$ cat src/rtl/fetch_ctrl.sv
// fetch_ctrl: PC sequencer that issues single-outstanding word reads and feeds decode from a 2-entry FIFO.
// Latency: an ack in cycle N is visible on insn/insn_valid in N+1, and the next mem_req also starts in N+1.
// Backpressure: decode_stall holds the FIFO head. With 2 words buffered, fetch parks in HOLD with mem_req low.
//
// Ports:
//   clock, reset               single rising-edge clock, synchronous active-high reset
//   mem_req/mem_addr           read request, held with a stable address until mem_ack
//   mem_ack/mem_rdata          one-cycle response strobe and returned instruction word
//   insn/insn_pc/insn_valid    FIFO head presented to decode
//   decode_stall               decode refuses the head this cycle
//   redirect/redirect_pc       one-cycle restart request and its target PC
//   fetch_error                misaligned redirect seen (sticky until reset)
//
// Build option FETCH_ALIGN_CHECK_EN: a misaligned redirect raises fetch_error and parks the
// sequencer in HALT until reset. Without it, redirect_pc[1:0] is ignored and fetch_error is 0.
module fetch_ctrl #(
  parameter logic [31:0] PC_RESET = 32'h8002_0000
) (
  input  logic        clock,
  input  logic        reset,
  output logic        mem_req,
  output logic [31:0] mem_addr,
  input  logic        mem_ack,
  input  logic [0:31] mem_rdata,
  output logic [0:31] insn,
  output logic [31:0] insn_pc,
  output logic        insn_valid,
  input  logic        decode_stall,
  input  logic        redirect,
  input  logic [31:0] redirect_pc,
  output logic        fetch_error
);

`ifdef FETCH_ALIGN_CHECK_EN
  typedef enum logic [1:0] {S_REQ, S_HOLD, S_DISCARD, S_HALT} state_t;
`else
  typedef enum logic [1:0] {S_REQ, S_HOLD, S_DISCARD} state_t;
`endif

  typedef struct packed {
    logic [0:31] insn;
    logic [31:0] pc;
  } fq_entry_t;

  state_t      state, state_nxt;
  logic [31:0] pc;
  logic [31:0] discard_addr;   // address of the abandoned request while draining its ack
  logic [31:0] redir_tgt;
  logic        redir_take;

  fq_entry_t   fq_q [2];
  logic        rd_ptr, wr_ptr;
  logic [1:0]  fq_cnt, fq_cnt_nxt;

  logic        push, pop;

`ifdef FETCH_ALIGN_CHECK_EN
  logic        bad_align;
  assign bad_align  = |redirect_pc[1:0];
  assign redir_tgt  = redirect_pc;
  // HALT ignores further redirects.
  assign redir_take = redirect && (state != S_HALT);
`else
  assign redir_tgt  = redirect_pc & 32'hFFFF_FFFC;
  assign redir_take = redirect;
`endif

  assign insn_valid = (fq_cnt != 2'd0);
  assign insn       = fq_q[rd_ptr].insn;
  assign insn_pc    = fq_q[rd_ptr].pc;

  // Acks outside REQ are either dropped (DISCARD) or spurious.
  assign push = (state == S_REQ) && mem_ack;
  assign pop  = insn_valid && !decode_stall;

  always_comb begin
    fq_cnt_nxt = fq_cnt;
    if (redir_take) begin
      fq_cnt_nxt = 2'd0;
    end else if (push && !pop) begin
      fq_cnt_nxt = fq_cnt + 2'd1;
    end else if (pop && !push) begin
      fq_cnt_nxt = fq_cnt - 2'd1;
    end
  end

  // State register
  always_ff @(posedge clock) begin
    if (reset) begin
      state <= S_REQ;
    end else begin
      state <= state_nxt;
    end
  end

  // Next-state logic
  always_comb begin
    state_nxt = state;
    case (state)
      S_REQ: begin
        if (redir_take) begin
          // An unacked request must be drained before the new PC can be issued.
          state_nxt = mem_ack ? S_REQ : S_DISCARD;
        end else if (mem_ack) begin
          state_nxt = (fq_cnt_nxt == 2'd2) ? S_HOLD : S_REQ;
        end
      end
      S_HOLD: begin
        if (redir_take || (fq_cnt_nxt != 2'd2)) begin
          state_nxt = S_REQ;
        end
      end
      S_DISCARD: begin
        if (mem_ack) begin
          state_nxt = S_REQ;
        end
      end
      default: begin
        state_nxt = state;
      end
    endcase
`ifdef FETCH_ALIGN_CHECK_EN
    if (redir_take && bad_align) begin
      state_nxt = S_HALT;
    end
`endif
  end

  // Output logic. mem_req is masked by reset so it reads 0 for every cycle reset is held.
  always_comb begin
    mem_req  = 1'b0;
    mem_addr = pc;
    case (state)
      S_REQ: begin
        mem_req = !reset;
      end
      S_DISCARD: begin
        mem_req  = !reset;
        mem_addr = discard_addr;
      end
      default: begin
        mem_req = 1'b0;
      end
    endcase
  end

  // PC and FIFO datapath
  always_ff @(posedge clock) begin
    if (reset) begin
      pc           <= PC_RESET;
      discard_addr <= PC_RESET;
      fq_cnt       <= 2'd0;
      rd_ptr       <= 1'b0;
      wr_ptr       <= 1'b0;
      fq_q[0]      <= '0;
      fq_q[1]      <= '0;
    end else begin
      fq_cnt <= fq_cnt_nxt;
      if (redir_take) begin
        // A flush overrides any push or pop in the same cycle.
        rd_ptr <= 1'b0;
        wr_ptr <= 1'b0;
        pc     <= redir_tgt;
        if ((state == S_REQ) && !mem_ack) begin
          discard_addr <= pc;
        end
      end else begin
        if (push) begin
          fq_q[wr_ptr] <= '{insn: mem_rdata, pc: pc};
          wr_ptr       <= !wr_ptr;
          pc           <= pc + 32'd4;
        end
        if (pop) begin
          rd_ptr <= !rd_ptr;
        end
      end
    end
  end

`ifdef FETCH_ALIGN_CHECK_EN
  always_ff @(posedge clock) begin
    if (reset) begin
      fetch_error <= 1'b0;
    end else if (redir_take && bad_align) begin
      fetch_error <= 1'b1;
    end
  end
`else
  assign fetch_error = 1'b0;
`endif

endmodule
$ cat config.mk
export PLATFORM = ihp-sg13g2
export DESIGN_NAME = fetch_ctrl
export DESIGN_NICKNAME = d
export VERILOG_FILES = /design/src/rtl/fetch_ctrl.sv
export SDC_FILE = /design/constraint.sdc
export NUM_CORES = 1
export LEC_CHECK = 0
export BUFFER_PORTS_ARGS = -buffer_cell sg13g2_buf_2
export CAP_MARGIN = 20
export CORE_UTILIZATION = 61
export CTS_CLUSTER_SIZE = 8
export DETAILED_ROUTE_END_ITERATION = 7
export MAX_ROUTING_LAYER = Metal4
export PLACE_DENSITY = 0.89
export SETUP_SLACK_MARGIN = 0.1
export SYNTH_ARGS = -nofsm -noshare
export SYNTH_HDL_FRONTEND = slang
export SYNTH_SLANG_ARGS = --single-unit
$ cat constraint.sdc
create_clock -name clock -period 3.35 [get_ports clock]
set_input_delay 0.1675 -clock clock [delete_from_list [all_inputs] [get_ports clock]]
set_output_delay 0.1675 -clock clock [all_outputs]
set_load 0.02 [all_outputs]
Word-level counts from Yosys, hierarchy flattened:

Memory sizes are Yosys's and may differ from the RTL's. A register that Yosys moved wholly into a read port is not among the register bits.
Index checks and enable logic that the tools add are counted.

* reduce and logical (&&, ||, !) cells: 22
* $add $sub $neg: 3
* eq/ne operators: 7
* multiplexer cells: 25

Operator list (number)
* 2-to-1 mux 32 bit: 3
* 2-to-1 mux 64 bit: 1
* OR reduction 64 bit: 1
* adder 32 x 3 -> 32 bit (second input constant): 1
* 2-to-1 mux 2 bit: 8
* 2-to-1 mux 1 bit: 12
* logical NOT 1 bit: 7
* inequality test 2 bit (second input constant): 3
* one-hot mux 2 bit (3 select lines): 1
* logical AND 1 bit: 5
* equality test 2 bit (second input constant): 2
* AND reduction 4 bit: 1
* nonzero test 2 bit: 2
* OR reduction 2 bit: 2
* inequality test 3 bit (second input constant): 1
* nonzero test 3 bit: 1
* adder 2 x 1 -> 2 bit (second input constant): 1
* equality test 2 x 1 -> 1 bit (second input constant): 1
* logical NOT 2 bit: 1
* AND reduction 2 bit: 1
* subtractor 2 x 1 -> 2 bit (second input constant): 1
* logical OR 1 bit: 1

* bits in registers: 70
* input port bits: 69
* memories: 1
* logic and storage cells: 65
* bits in writable memories: 128
* output and inout port bits: 99

Memories
* fq_q: depth 2, bits a word 64, rd ports 1, clocked after Yosys merged registers in 1, write ports 2, RTL line 51 `fq_entry_t fq_q [2];`

Depth between registers and ports, before layout:

* word-level depth: 12
* gate-level depth with buffers: 8
* mapped depth without buffers: 5

Worst setup path before layout:

Ideal clock, no wire load.

* kind: register -> register
* from: register pc[17]
* to: register pc[31]
* required time: 3.226 ns
* path slack: 2.081 ns
* setup time: 0.124 ns
* arrival: 1.145 ns
* stages on the path, launching flop included: 8
* period minus slack after synthesis: 1.269 ns
* cells stage by stage: dfrbpq_1 -> buf_8 -> nand4_1 -> or4_1 -> buf_4 -> nor4_2 -> and4_1 -> nor3_1

* longest elaborated chain between the ends: 3

Ends and longest elaborated chain
* start, declared: RTL line 46 `logic [31:0] pc;`
* start signal, assigned: RTL line 163 `pc <= redir_tgt;`
* start signal, assigned: RTL line 171 `pc <= pc + 32'd4;`
* adder 32 x 3 -> 32 bit: RTL line 171
* 2-to-1 mux 32 bit: RTL line 168 `if (push) begin`
* 2-to-1 mux 32 bit: RTL line 159 `if (redir_take) begin`

No other way between the ends. The select of a mux whose other input is x is not followed.
A chain may end at the register's enable or synchronous reset.

==> results.md <==
- # DRC: 0
- Sink Count: 191
- Crit-path cells: nor2_2 > nand2_2 > nor4_1 > buf_1 > buf_1 > buf_1 > nand2_1 > o21ai_1
- CTS tree: done
- Netlist Area Pre-Place: 0.0178 sq mm
- Clock skew: 0.0147 ns
- Place WS: 1.39 ns
- Fin area: 0.0228 sq mm
- Core Area: 0.0283 sq mm
- Compound-Gate Fraction of Synth Area: 0.107
- CTS buffer count: 49
- CP peak stage delay: 0.52 ns
- DRT iter0 DRCs: 676
- Period Utilization, post-route: 0.591
- Root buf cell: buf_8
- Setup bufs post-CTS: 0
- Filler cells: 1002
- Sequential share of the synthesized area: 0.527
- Xor/xnor cell area share of the yosys netlist: 0.0221
- ANT nets after route: 0
- Share of layout cells above drive strength 1: 0.141
- Fin Setup TNS: 0 ns
- Worst VDD drop: 4.24 mV
- Mux cell area share after synthesis: 0.0960
- Failing checks: fanout limit
- Max-fanout violation count: 1
- Vias/cell: 5.98
- ANT cells: 0
- Req. time, crit path: 3.58 ns
- Clock Latency Late Sink: 0.38 ns
- List of most frequent post-synthesis cells: nand2_1, dfrbpq_1, o21ai_1
- GRT Residual Overflow: 0
- Tmin final: 1.98 ns
- Main combinational cell family by area after synthesis: simple AND/OR/NAND/NOR gates
- Leading area contributor after synthesis: dfrbpq_1
- CP max FO: 8
- Synth-to-Final Area Change: 28.1%
- WL final: 40700 um
- Final #Nets: 1591
- Leakage: 525 nW
- #FFs+latches synth: 191
- Core Rows: 44
- Crit path arrival time: 2.21 ns
- Io pins: 168
- Unrepaired setup endpoints after global routing: no
- Antenna violations before repair: 0
- Netlist cell types: 33
- Simple-gate portion of the synthesized area: 0.187
- Post-synth top area share: 0.527
- Status: finished with violations
- Ys flop type: dfrbpq_1
- Clk pin slew, worst setup/hold paths: 0.03 ns
- Starting density of the core: 0.628
- Critical path class: reg -> reg
- Vias in the first global route: 8994
- CP top delay family: simple AND/OR/NAND/NOR gates
- Max-Cap Viols: 0
- Setup ws final: 1.37 ns
- Critical-path top delay cell: nor4_1
- Die Span Y: 206 um
- Horiz. Die Dim: 206 um
- Die ar.: 0.0423 sq mm
- Syn avg cell area: 16.5 sq um
- Metal3 WL post-DR: 16300 um
- DP HPWL: 27300 um
- PD cells: 253 mW/mm^2
- Hold Vio Cnt, Final: 0
- Tapcells: 0
- F_max: 0.505 GHz
- Vias: 9089
- CP Buf/Inv Count: 3
- Final setup fails: 0
- Port bufs: 160
- Largest cells by area after synthesis: dfrbpq_1, nand2_1, mux2_1
- GRT Total Usage: 0.178
- First-pass GRT wire length: 63000 um
- Longest Clk Path Bufs: 3
- Pin count of the biggest net entering global routing: 17
- YS warnings: 1
- Worst Setup End Kind: flip-flop
- R2r setup slk: 1.37 ns
- RePlAce Congestion: 0.643
- Worst relative slew slack: 0.752
- Worst Max-Slew Pin Slew: 0.622 ns
- WL/cell: 26.7 um
- Post-Synthesis Cells: 1076
- Cell with the most instances after synthesis: nand2_1
- Htree depth: 5
- Most frequent cell on the critical path: buf_1
- Critical path startpoint category: flip-flop
- Wl on Metal2: 21300 um
- Placed inst area: 0.0204 sq mm
- WL Metal4: 3070 um
- HP Class: in -> reg
- Fin. max-slew vios: 0
- DR pass1 iterations: 5
## where the power goes
group / internal (W) / switching, W
logic: 0.000165 / 0.000226
clock network: 0.00142 / 0.000719
registers: 0.00318 / 0.0000496
## final timing paths
| path | start | endpoint | cells past startpoint |
|---|---|---|---|
| min reg2reg | fq_q[0][24] | fq_q[0][24] | 2 |
| min | decode_stall | fq_cnt[1] | 3 |
| max reg2reg | state[1] | fq_q[0][37] | 8 |
| max | state[1] | fq_q[0][37] | 8 |
## tightest hold or removal path, delay by kind of cell
family	cells	cell delay, ns
simple gates	1	0.04
buf+inv	1	0.09
compound gates	1	0.05
## metrics by stage
stage | hold slack, ns | power [W] | util | std cells
CTS | 0.00142 | 0.00572 | 0.805 | 1521
detailed placement | 0.285 | 0.00358 | 0.723 | 1422
finish | 0.0137 | 0.00575 | 0.805 | 1521
floorplan | 0.263 | 0.00346 | - | 1270
global placement | 0.281 | 0.00357 | 0.723 | 1422
global route | 0.00314 | 0.00589 | 0.805 | 1521
## timing repair
action	4_1_cts	5_1_grt
hold buffers	49	0
endpoints found under the hold margin	80	0
gates resized for setup	0	0
## cells in the final DEF (no fill, tap or decap)
cell and instances:
nand2_1 335, nand3b_1 1, buf_16 16, tielo 5, or3_1 5, nand3_1 14, a21oi_1 56, and3_1 3
tiehi 191, buf_2 161, xnor2_1 26, dlygate4sd3_1 49, and4_1 5, or4_1 1, nand4_1 5, inv_1 15
nor4_1 10, nor2_2 1, buf_1 111, nor2_1 12, nand2_2 1, and2_1 5, buf_8 33, a21o_1 1
mux2_1 94, nor3_1 13, nor2b_1 2, nand2b_1 4, nor4_2 3, xor2_1 1, or2_1 1, a221oi_1 3
o21ai_1 147, dfrbpq_1 191
## layout make-up
cell class / count / area (sq um) / share of cell area
flip-flops and latches: 191 / 9360 / 0.411
multi-input cells: 749 / 7320 / 0.322
repair buffers: 321 / 3070 / 0.135
clock buffers: 49 / 1500 / 0.0661
tie cells: 196 / 1420 / 0.0625
inverters: 14 / 76.2 / 0.00335
clock inverters: 1 / 5.44 / 0.000239
## state kept, by name, indices dropped and copies added, names as in the netlist, named ones only
name	cells
discard_addr	30
state	2
fq_cnt	2
pc	30
rd_ptr	1
fq_q	124
wr_ptr	1
## routing by layer
| metal | part of all wire | global-route usage | up-vias |
|---|---|---|---|
| Metal5 | 0 | - | - |
| Metal4 | 0.075 | 0.0111 | 0 |
| Metal3 | 0.40 | 0.180 | 448 |
| Metal2 | 0.52 | 0.342 | 4233 |
| Metal1 | - | - | 4408 |
## kinds of logic after synthesis
family,count (synthesis)
AOI/OAI and AO/OA,207
xor gates and xnor gates,27
other,2
muxes,94
buffers and inverters,134
DFF,191
and+or+nand+nor,421
(Power assumes the default switching activity.)
